[config.mk]
export PLATFORM = asap7
export DESIGN_NAME = pipe_scroller
export DESIGN_NICKNAME = d
export VERILOG_FILES = /design/src/rtl/flappy_pkg.sv /design/src/rtl/gap_lfsr8.sv /design/src/rtl/pipe_scroller.sv
export SDC_FILE = /design/constraint.sdc
export NUM_CORES = 1
export LEC_CHECK = 0
export ABC_AREA = 1
export BUFFER_PORTS_ARGS = -buffer_cell BUFx4_ASAP7_75t_R
export CELL_PAD_IN_SITES_DETAIL_PLACEMENT = 1
export CELL_PAD_IN_SITES_GLOBAL_PLACEMENT = 2
export CORE_UTILIZATION = 41
export CORNER = BC
export DETAILED_ROUTE_END_ITERATION = 8
export MAX_ROUTING_LAYER = M5
export PLACE_DENSITY_LB_ADDON = 0.12
export SYNTH_ARGS = -nofsm -noshare
export SYNTH_HDL_FRONTEND = slang
export SYNTH_SLANG_ARGS = --single-unit
[constraint.sdc]
# times in ps, capacitances in fF
create_clock -name clk -period 680 [get_ports clk]
set_clock_uncertainty 5 [all_clocks]
set_input_delay 68 -clock clk [delete_from_list [all_inputs] [get_ports clk]]
set_output_delay 68 -clock clk [all_outputs]
set_load 2 [all_outputs]
[src/rtl/flappy_pkg.sv]
// Shared types and helpers for the 16x16 flappy LED game.
//   frame_t      : [row][col] bit frame driven onto the LED matrix
//   game_state_t : scroller FSM states
//   pipe_col     : one pipe column, every row lit except the gap
package flappy_pkg;
  localparam int GRID = 16;

  typedef logic [15:0][15:0] frame_t;
  typedef enum logic [1:0] {IDLE, RUN, FROZEN} game_state_t;

  // Bit r of the result is row r; rows top..top+gap-1 are left dark.
  function automatic logic [GRID-1:0] pipe_col(input logic [3:0] top, input int gap);
    logic [GRID-1:0] c;
    for (int r = 0; r < GRID; r++)
      c[r] = !((r >= int'(top)) && (r < int'(top) + gap));
    return c;
  endfunction
endpackage

[src/rtl/gap_lfsr8.sv]
// 8-bit Fibonacci LFSR (x^8+x^6+x^5+x^4+1) that picks pipe gap positions.
// Ports: clk, rst (sync, active-high, loads seed), adv (advance one step),
//        seed (reset value, must be nonzero), q (current state).
module gap_lfsr8 (
  input  logic       clk,
  input  logic       rst,
  input  logic       adv,
  input  logic [7:0] seed,
  output logic [7:0] q
);
  logic [7:0] lfsr_q, lfsr_d;

  always_comb begin
    lfsr_d = lfsr_q;
    if (adv) lfsr_d = {lfsr_q[6:0], lfsr_q[7] ^ lfsr_q[5] ^ lfsr_q[4] ^ lfsr_q[3]};
  end

  always_ff @(posedge clk) begin
    if (rst) lfsr_q <= seed;
    else     lfsr_q <= lfsr_d;
  end

  assign q = lfsr_q;
endmodule

[src/rtl/pipe_scroller.sv]
// Pipe obstacle generator for the 16x16 LED game. Injects a pipe with a
// random gap at column 0 every PIPE_SPACING steps, scrolls the frame one
// column toward 15 per step, scores each pipe leaving BIRD_COL, and freezes
// everything on gameover until rst.
// Ports: clk, rst (sync, active-high), start (IDLE->RUN), gameover (RUN->FROZEN),
//        RedPixels [row][col] frame, score (saturating), pipe_passed (1-cycle pulse).
// Build option: PIPE_SCROLLER_SPEEDUP_EN shortens the step period as score grows.
module pipe_scroller
  import flappy_pkg::*;
#(
  parameter int         TICK_DIV     = 25_000_000,
  parameter int         GAP_H        = 4,
  parameter int         PIPE_SPACING = 6,
  parameter int         BIRD_COL     = 12,
  parameter logic [7:0] LFSR_SEED    = 8'hA5
) (
  input  logic       clk,
  input  logic       rst,
  input  logic       start,
  input  logic       gameover,
  output frame_t     RedPixels,
  output logic [7:0] score,
  output logic       pipe_passed
);
  localparam int TW = $clog2(TICK_DIV);
  localparam int SW = $clog2(PIPE_SPACING);

  game_state_t state_q, state_d;
  logic [TW-1:0] tick_q, tick_d;
  logic [SW-1:0] sp_q, sp_d;
  // Stored column-major: cols_q[col][row], so a scroll is a whole-word shift.
  logic [GRID-1:0][GRID-1:0] cols_q, cols_d;
  logic [7:0] score_q, score_d;
  logic       pp_q, pp_d;
  logic       step;
  logic [7:0] lfsr_q;
  logic [3:0] top;
  logic [8:0] sum9;
  logic       unused_lfsr_hi;

  gap_lfsr8 u_lfsr (
    .clk  (clk),
    .rst  (rst),
    .adv  (step),
    .seed (LFSR_SEED),
    .q    (lfsr_q)
  );
  assign unused_lfsr_hi = ^lfsr_q[7:4];

  // FSM: state register
  always_ff @(posedge clk) begin
    if (rst) state_q <= IDLE;
    else     state_q <= state_d;
  end

  // FSM: next state
  always_comb begin
    state_d = state_q;
    case (state_q)
      IDLE:    if (start)    state_d = RUN;
      RUN:     if (gameover) state_d = FROZEN;
      FROZEN:  state_d = FROZEN;
      default: state_d = IDLE;
    endcase
  end

  // FSM: output (scroll step strobe)
`ifdef PIPE_SCROLLER_SPEEDUP_EN
  logic [1:0]  shamt;
  logic [31:0] period;
  always_comb begin
    shamt  = (score_q[7:3] >= 5'd3) ? 2'd3 : score_q[4:3];
    period = 32'(TICK_DIV) >> shamt;
    if (period == 32'd0) period = 32'd1;
    step = 1'b0;
    // >= rather than == so a period that just shrank still fires.
    if (state_q == RUN && !gameover) step = (32'(tick_q) >= period - 32'd1);
  end
`else
  always_comb begin
    step = 1'b0;
    if (state_q == RUN && !gameover) step = (tick_q == TW'(TICK_DIV - 1));
  end
`endif

  // Datapath next state
  always_comb begin
    tick_d  = tick_q;
    sp_d    = sp_q;
    cols_d  = cols_q;
    score_d = score_q;
    pp_d    = 1'b0;
    sum9    = {1'b0, score_q} + 9'd1;
    top     = lfsr_q[3:0];
    // Keep the whole gap on the grid.
    if (top > 4'(GRID - GAP_H)) top = top - 4'(GAP_H);

    if (state_q == RUN && !gameover) tick_d = step ? '0 : tick_q + 1'b1;

    if (step) begin
      for (int c = GRID - 1; c > 0; c--) cols_d[c] = cols_q[c-1];
      if (sp_q == '0) begin
        cols_d[0] = pipe_col(top, GAP_H);
        sp_d      = SW'(PIPE_SPACING - 1);
      end else begin
        cols_d[0] = '0;
        sp_d      = sp_q - 1'b1;
      end
      // Scored on the pre-shift frame: the pipe is leaving the bird column.
      if (|cols_q[BIRD_COL]) begin
        score_d = sum9[8] ? 8'hFF : sum9[7:0];
        pp_d    = 1'b1;
      end
    end
  end

  always_ff @(posedge clk) begin
    if (rst) begin
      tick_q  <= '0;
      sp_q    <= '0;
      cols_q  <= '0;
      score_q <= '0;
      pp_q    <= 1'b0;
    end else begin
      tick_q  <= tick_d;
      sp_q    <= sp_d;
      cols_q  <= cols_d;
      score_q <= score_d;
      pp_q    <= pp_d;
    end
  end

  // Transpose to the [row][col] view the collision checker expects.
  always_comb begin
    RedPixels = '0;
    for (int r = 0; r < GRID; r++)
      for (int c = 0; c < GRID; c++)
        RedPixels[r][c] = cols_q[c][r];
  end

  assign score       = score_q;
  assign pipe_passed = pp_q;
endmodule

==> flow_summary_export.csv, run 1 <==
group,metric,value,unit
final_layout,drive_above_1_share,22.1,%
min_path,hold_path_class,"primary input to flip-flop",
detailed_routing,dr_wl_m4,250,µm
worst_setup_path,r2r-start,"tick_q[0]$_SDFFE_PP0P_",
final_layout,diodes,0,
power_and_ir_drop,power_frac_comb,1.8,%
power_and_ir_drop,power_density,5200,mW/mm²
power_and_ir_drop,p_seq_share,53.5,%
worst_setup_path,crit_buf_inv,1,
worst_setup_path,cp_top_family,"simple AND/OR/NAND/NOR gates",
detailed_routing,remaining_drc_errors,0,
timing,setup_tns,0,ps
worst_setup_path,critPathArrivalTime,429,ps
timing,slew_headroom,26.8,%
clock_tree,numCtsBuffers,18,
clock_tree,clkTransAtPathRegs,13,ps
worst_setup_path,timing.rr.end,"RedPixels[132]$_SDFFE_PP0P_",
power_and_ir_drop,clockPowerShare,44.7,%
place,dp_hpwl,3430,µm
place,place.gp.congestion,0.607,
clock_tree,root_buffer,"BUFx8",
timing,min_period_over_period,55.5,%
synthesis,synth_top_area_share,42.4,%
power_and_ir_drop,p_leak,147,nW
floorplanning,coreArea,503,µm²
global_routing,grt-ovfl-total,0,
min_path,min_path_cells,2,
timing,rsz0062_at_grt,"no",
worst_setup_path,critPathLaunchType,"flip-flop",
synthesis,netlist_top_cells_count,"305 x INVx1, 303 x DFFHQNx1, 291 x NOR2x1",
floorplanning,io_pins,269,
detailed_routing,ant_nets,0,
synthesis,synth_nets,1518,
floorplanning,die-area,602,µm²
clock_tree,clock_sinks,303,
synthesis,synthArstFlopShare,0,%
floorplanning,start_util,41.4,%
detailed_routing,wl_m2,2050,µm
synthesis,ys_top_cells_by_area,"DFFHQNx1 42%, AOI211x1 21%, NOR2x1 12%",
worst_setup_path,cp_cell_sequence,"NOR3x1 -> NAND2x2 -> NOR2x2 -> NAND2x2 -> NOR2x2 -> BUFx6f -> NOR2x1 -> AOI211x1",
timing,final_max_slew_viol_count,0,
worst_setup_path,required,731,ps
place,portBuffers,268,
floorplanning,die_width,24.5,µm
global_routing,grt_pass1_wl,7050,µm
power_and_ir_drop,ir_drop,2.84,mV
synthesis,yosys_register_bits,303,
detailed_routing,drtIter0Drc,227,
min_path,whs_endpoint,"RedPixels[11]$_SDFFE_PP0P_",
worst_setup_path,rr_worst_depth,8,
detailed_routing,post_drt_wl_per_cell,2.41,µm
floorplanning,die_h,24.5,µm
synthesis,ys_seq_area_share,42.4,%
global_routing,grt_pass1_vias,12600,
worst_setup_path,cpMaxStageDelayCell,"NOR2x2",
detailed_routing,num_vias,12800,
timing,hold_slack,23.8,ps
detailed_routing,viasPerCell,6.73,
timing,tightest_slew,234,ps
clock_tree,clock_latency,68,ps
final_layout,final_nets,1726,
timing,setup_viol_count_final,0,
worst_setup_path,regToRegSetupSlack,302,ps
timing,finalHoldViolations,0,
clock_tree,cts_resized,0,
synthesis,ys.flop_type,"DFFHQNx1",
timing,period_needed,378,ps
clock_tree,post-cts-setup-buffers,0,
synthesis,synthCells,1514,
worst_setup_path,cpPeakStageDelay,68,ps
power_and_ir_drop,power_switching_share,21.5,%
clock_tree,cts_tree,"built",
global_routing,grtUsageTotal,11.7,%
flow_run,drv_cap,0,
synthesis,yosysTopAreaCell,"DFFHQNx1",
clock_tree,htree_levels,1,
run_status,status,"finished, final reports clean",
synthesis,ys_warn_count,1,
synthesis,syn_area,208,µm²
synthesis,synth_most_common_cell,"INVx1",
worst_setup_path,path_class,"flip-flop to flip-flop",
clock_tree,cts_hold_buffers,0,
timing,fmax,2650,MHz
min_path,hold_start,"rst",
power_and_ir_drop,switchingPower,0.270,mW
synthesis,syn_avg_cell_area,0.138,µm²
worst_setup_path,crit_fanout,81,
power_and_ir_drop,p_int,0.988,mW
final_layout,area_delta_synth_final,16.3,%
detailed_routing,wl_m3,2130,µm
detailed_routing,dr.pass1.iters,3,
global_routing,grt_max_degree,82,
worst_setup_path,crit_path_end_kind,"flip-flop",
synthesis,ys_types,30,
floorplanning,num_rows,83,
detailed_routing,routed_wl,4590,µm
clock_tree,clockBufferDepth,3,
how the worst max path moves through the flow:
stage	from	to	slack (ps)	depth (start not counted)
floorplan	gameover	RedPixels[0]$_SDFFE_PP0P_	441	9
global placement	gameover	RedPixels[87]$_SDFFE_PP0P_	306	9
detailed placement	gameover	RedPixels[87]$_SDFFE_PP0P_	299	9
CTS	state_q[1]$_SDFFE_PP0P_	RedPixels[153]$_SDFFE_PP0P_	321	9
global route	state_q[1]$_SDFFE_PP0P_	RedPixels[241]$_SDFFE_PP0P_	291	9
finish	tick_q[0]$_SDFFE_PP0P_	RedPixels[132]$_SDFFE_PP0P_	302	8
power groups by stage:
stage,combinational [mW],clock [mW],sequential (mW)
after CTS,0.0235,0.572,0.674
after detailed placement,0.0235,0,0.696
after global routing,0.0242,0.589,0.672
after floorplan,0.0222,0,0.696
final,0.0231,0.562,0.673
after global placement,0.0234,0,0.696
worst register-to-register path: cells and delay by family (launching register included):
| family | cells | stage delay (ps) |
|---|---|---|
| AOI/OAI and AO/OA | 1 | 13 |
| DFF | 1 | 52 |
| buffers and inverters | 1 | 55 |
| and+or+nand+nor | 6 | 242 |
layer usage:
metal / track usage [%] / vias to the layer above / share of wire [%]
M7: - / - / 0
M6: - / 0 / 0
M3: 17.5 / 408 / 46
M5: 2.12 / 0 / 3.5
M2: 21.8 / 6968 / 45
M4: 2.51 / 170 / 5.4
M1: - / 5240 / -
flip-flops by register name, summed over array words and instances (netlist names):
name,cells
RedPixels,256
tick_q,25
score,8
u_lfsr.q,8
sp_q,3
state_q,2
pipe_passed,1
cell type report:
class / instances / area (µm²)
multi-input combinational: 809 / 98.3
inverter: 307 / 13.5
clock buffer: 30 / 7.65
fill: 3144 / 261
timing repair buffer: 283 / 29.1
sequential: 303 / 88.4
tap: 166 / 4.84
clock inverter: 2 / 0.437
stage by stage:
| stage | area (µm²) | worst slack [ps] | power, mW | utilization, % | cells |
|---|---|---|---|---|---|
| final | 242 | 302 | 1.26 | 48.1 | 1900 |
| after global routing | 242 | 291 | 1.28 | 48.1 | 1900 |
| after CTS | 242 | 321 | 1.27 | 48.1 | 1900 |
| after detailed placement | 234 | 299 | 0.719 | 46.5 | 1868 |
| after global placement | 234 | 306 | 0.719 | 46.5 | 1868 |
| after floorplan | 208 | 441 | 0.718 | - | 1514 |
kinds of logic (layout without fill, tap and decap cells):
group           count (synthesis)  count (layout)  synth area share, %
simple gates                  466             466                 20.9
buf+inv                       402             622                 10.4
compound gates                333             333                 25.5
flops                         303             303                 42.4
xor+xnor                       10              10                0.770
cell usage in the layout (no fill, tap or decap), types with 7 or more instances in the layout:
cell type | synthesis | layout
AND2x2 | 25 | 25
AND3x1 | 18 | 18
AND4x1 | 13 | 13
AO21x1 | 9 | 9
AOI211x1 | 248 | 248
AOI21x1 | 25 | 25
BUFx16f | 0 | 16
BUFx3 | 42 | 9
BUFx4 | 0 | 267
BUFx4f | 9 | 7
DFFHQNx1 | 303 | 303
INVx1 | 305 | 305
NAND2x1 | 78 | 78
NAND3x1 | 12 | 12
NOR2x1 | 291 | 291
NOR3x1 | 12 | 12
OA21x2 | 13 | 13
OAI21x1 | 22 | 22
OAI22x1 | 10 | 10
XOR2x2 | 9 | 9
(Power assumes the default switching activity.)
==> run 2, diff against run 1 <==
ABC_AREA = 0   (was 1)
CORE_UTILIZATION = 36   (was 41)
clock period = 350 ps   (was 680 ps; I/O delays follow)
==> run 2 against run 1 <==
Compared with the run above:
- final cell count is 5.5% lower
- combinational power rose by 25%
- via count fell by 2.0%
- maximum frequency rose by 20%
- core utilization shrank 5.2 points
- power up 84%
- clock-buffer cell count down 4
- critical path depth fell by 2
- routed wire length is 3.2% lower
- design area down 10%
- first-iteration DRC count grew 17%
- synthesized cell count decreased by 7.2%
- largest cell class is now flip-flops and latches
==> flow_summary_export.csv, run 2 <==
group,metric,value,unit
worst_setup_path,critPathLaunchType,"flip-flop",
synthesis,ys_top_cells_by_area,"DFFHQNx1 48%, OA211x2 16%, NAND2x1 13%",
synthesis,synth_top_area_share,47.9,%
synthesis,ys_types,31,
run_status,status,"finished, final reports clean",
final_layout,final_cell_mix,"303 x DFFHQNx1, 280 x INVx1, 268 x BUFx4",
place,dp_hpwl,3220,µm
timing,tightest_slew,180,ps
detailed_routing,drtIter0Drc,265,
synthesis,netlist_top_cells_count,"303 x DFFHQNx1, 281 x INVx1, 267 x NAND2x1",
floorplanning,num_rows,83,
timing,hold_slack,10.8,ps
global_routing,grt_max_degree,93,
synthesis,syn_area,185,µm²
synthesis,synth_most_common_cell,"DFFHQNx1",
detailed_routing,routed_wl,4440,µm
synthesis,synth_nets,1409,
synthesis,synthCells,1405,
place,pre_cts_slack,61.5,ps
power_and_ir_drop,power_density,10700,mW/mm²
power_and_ir_drop,p_leak,153,nW
clock_tree,clock_sinks,303,
worst_setup_path,required,400,ps
worst_setup_path,cp_cell_sequence,"OR5x1 -> OR3x1 -> OR5x2 -> BUFx6f -> NAND2x1 -> OA211x2",
detailed_routing,viasPerCell,6.98,
clock_tree,cts_resized,0,
timing,rsz0062_at_grt,"no",
final_layout,drive_above_1_share,38.9,%
clock_tree,cts_tree,"built",
synthesis,syn_avg_cell_area,0.131,µm²
detailed_routing,post_drt_wl_per_cell,2.47,µm
global_routing,grt_pass1_vias,11900,
final_layout,final_common_cell,"DFFHQNx1",
synthesis,yosys_register_bits,303,
floorplanning,die_width,24.6,µm
synthesis,ys.flop_type,"DFFHQNx1",
clock_tree,numCtsBuffers,18,
clock_tree,post-cts-setup-buffers,0,
timing,final_max_slew_viol_count,0,
timing,fmax,3170,MHz
timing,setup_viol_count_final,0,
clock_tree,clkTransAtPathRegs,15,ps
final_layout,largest_register_ffs,256,
synthesis,ys_seq_area_share,47.9,%
flow_run,drv_cap,0,
place,place.gp.congestion,0.614,
power_and_ir_drop,ir_drop,3.68,mV
worst_setup_path,cp_top_family,"simple AND/OR/NAND/NOR gates",
synthesis,synthArstFlopShare,0,%
synthesis,yosysTopAreaCell,"DFFHQNx1",
timing,min_period_over_period,90.0,%
worst_setup_path,critPathArrivalTime,365,ps
power_and_ir_drop,finalPower,2.32,mW
worst_setup_path,crit_buf_inv,1,
timing,setup_tns,0,ps
final_layout,area_delta_synth_final,17.5,%
detailed_routing,dr.pass1.iters,3,
clock_tree,htree_levels,1,
floorplanning,coreArea,506,µm²
detailed_routing,remaining_drc_errors,0,
clock_tree,root_buffer,"BUFx8",
timing,period_needed,315,ps
min_path,hold_path_class,"primary input to flip-flop",
clock_tree,clock_latency,68,ps
detailed_routing,ant_nets,0,
floorplanning,io_pins,269,
worst_setup_path,path_class,"flip-flop to flip-flop",
floorplanning,die_h,24.6,µm
timing,finalHoldViolations,0,
synthesis,ys_warn_count,1,
final_layout,final_nets,1624,
worst_setup_path,crit_path_end_kind,"flip-flop",
worst_setup_path,crit_fanout,70,
detailed_routing,num_vias,12500,
timing,setup_ws,35.0,ps
final_layout,diodes,0,
timing,slew_headroom,43.6,%
floorplanning,start_util,36.5,%
global_routing,grt-ovfl-total,0,
clock_tree,clockBufferDepth,3,
place,portBuffers,268,
clock_tree,cts_hold_buffers,6,
worst_setup_path,cpPeakStageDelay,50,ps
global_routing,grt_pass1_wl,6710,µm
global_routing,grtUsageTotal,11.1,%
worst_setup_path,cpMaxStageDelayCell,"OR5x2",
floorplanning,die-area,607,µm²
run 2: changes by cell type in the layout (fill, tap and decap cells not counted), moves of 10 or more:
cell	delta
OAI21x1	-14
NAND2x1	+189
NAND3x1	-11
AOI211x1	-245
NOR3x1	-10
INVx1	-25
NOR2x1	-283
OR4x1	+19
OA211x2	+242
OR3x1	+25
AOI21x1	-23
run 2: kinds of logic (layout without fill, tap and decap cells):
family,Yosys count,after routing,share of synthesized area [%]
simple gates,406,406,19.8
buf+inv,382,606,11.8
flops,303,303,47.9
compound gates,296,296,18.9
xor+xnor,18,18,1.56
run 2: layout make-up:
type                       count  area, µm²
sequential                   303       88.4
timing repair buffer         296       30.3
inverter                     281       12.3
tap                          166       4.84
clock buffer                  26       6.50
clock inverter                 3      0.219
fill                        3104        289
multi-input combinational    720       74.4
run 2: worst min-delay path, stage by stage:
cell    delay [ps]
BUFx2           10
BUFx2           12
BUFx4           22
AO21x1          15
run 2: power breakdown:
part | switching [mW] | internal, mW | leakage [nW] | total, mW
logic | 0.0223 | 0.00653 | 96.9 | 0.0289
registers | 0.000945 | 1.31 | 49.8 | 1.31
clock network | 0.467 | 0.514 | 6.49 | 0.981
run 2: through the flow:
stage	cells	utilization [%]	area, µm²
6_report	1795	42.9	217
5_1_grt	1795	42.9	217
2_1_floorplan	1405	-	185
3_3_place_gp	1759	41.4	210
3_5_place_dp	1759	41.4	210
4_1_cts	1794	42.9	217
run 2: worst paths after layout:
path / from / endpoint / slack (ps) / cells past startpoint
setup / recovery: tick_q[3]$_SDFFE_PP0P_ / RedPixels[248]$_SDFFE_PP0P_ / 35 / 6
hold / removal: rst / u_lfsr.q[2]$_SDFFE_PP1P_ / 11 / 4
hold reg to reg: RedPixels[112]$_SDFFE_PP0P_ / RedPixels[112]$_SDFFE_PP0P_ / 30 / 1
setup reg to reg: tick_q[3]$_SDFFE_PP0P_ / RedPixels[248]$_SDFFE_PP0P_ / 35 / 6
run 2: layer usage:
layer / GRT usage (%) / part of all wire [%] / routed length (µm) / vias to the layer above
M6: - / 0 / 0 / 0
M7: - / 0 / 0 / -
M2: 20.2 / 43 / 1910 / 6866
M4: 3.54 / 8.1 / 358 / 170
M5: 1.70 / 3.3 / 145 / 0
M3: 16.4 / 46 / 2020 / 500
M1: - / - / - / 4990
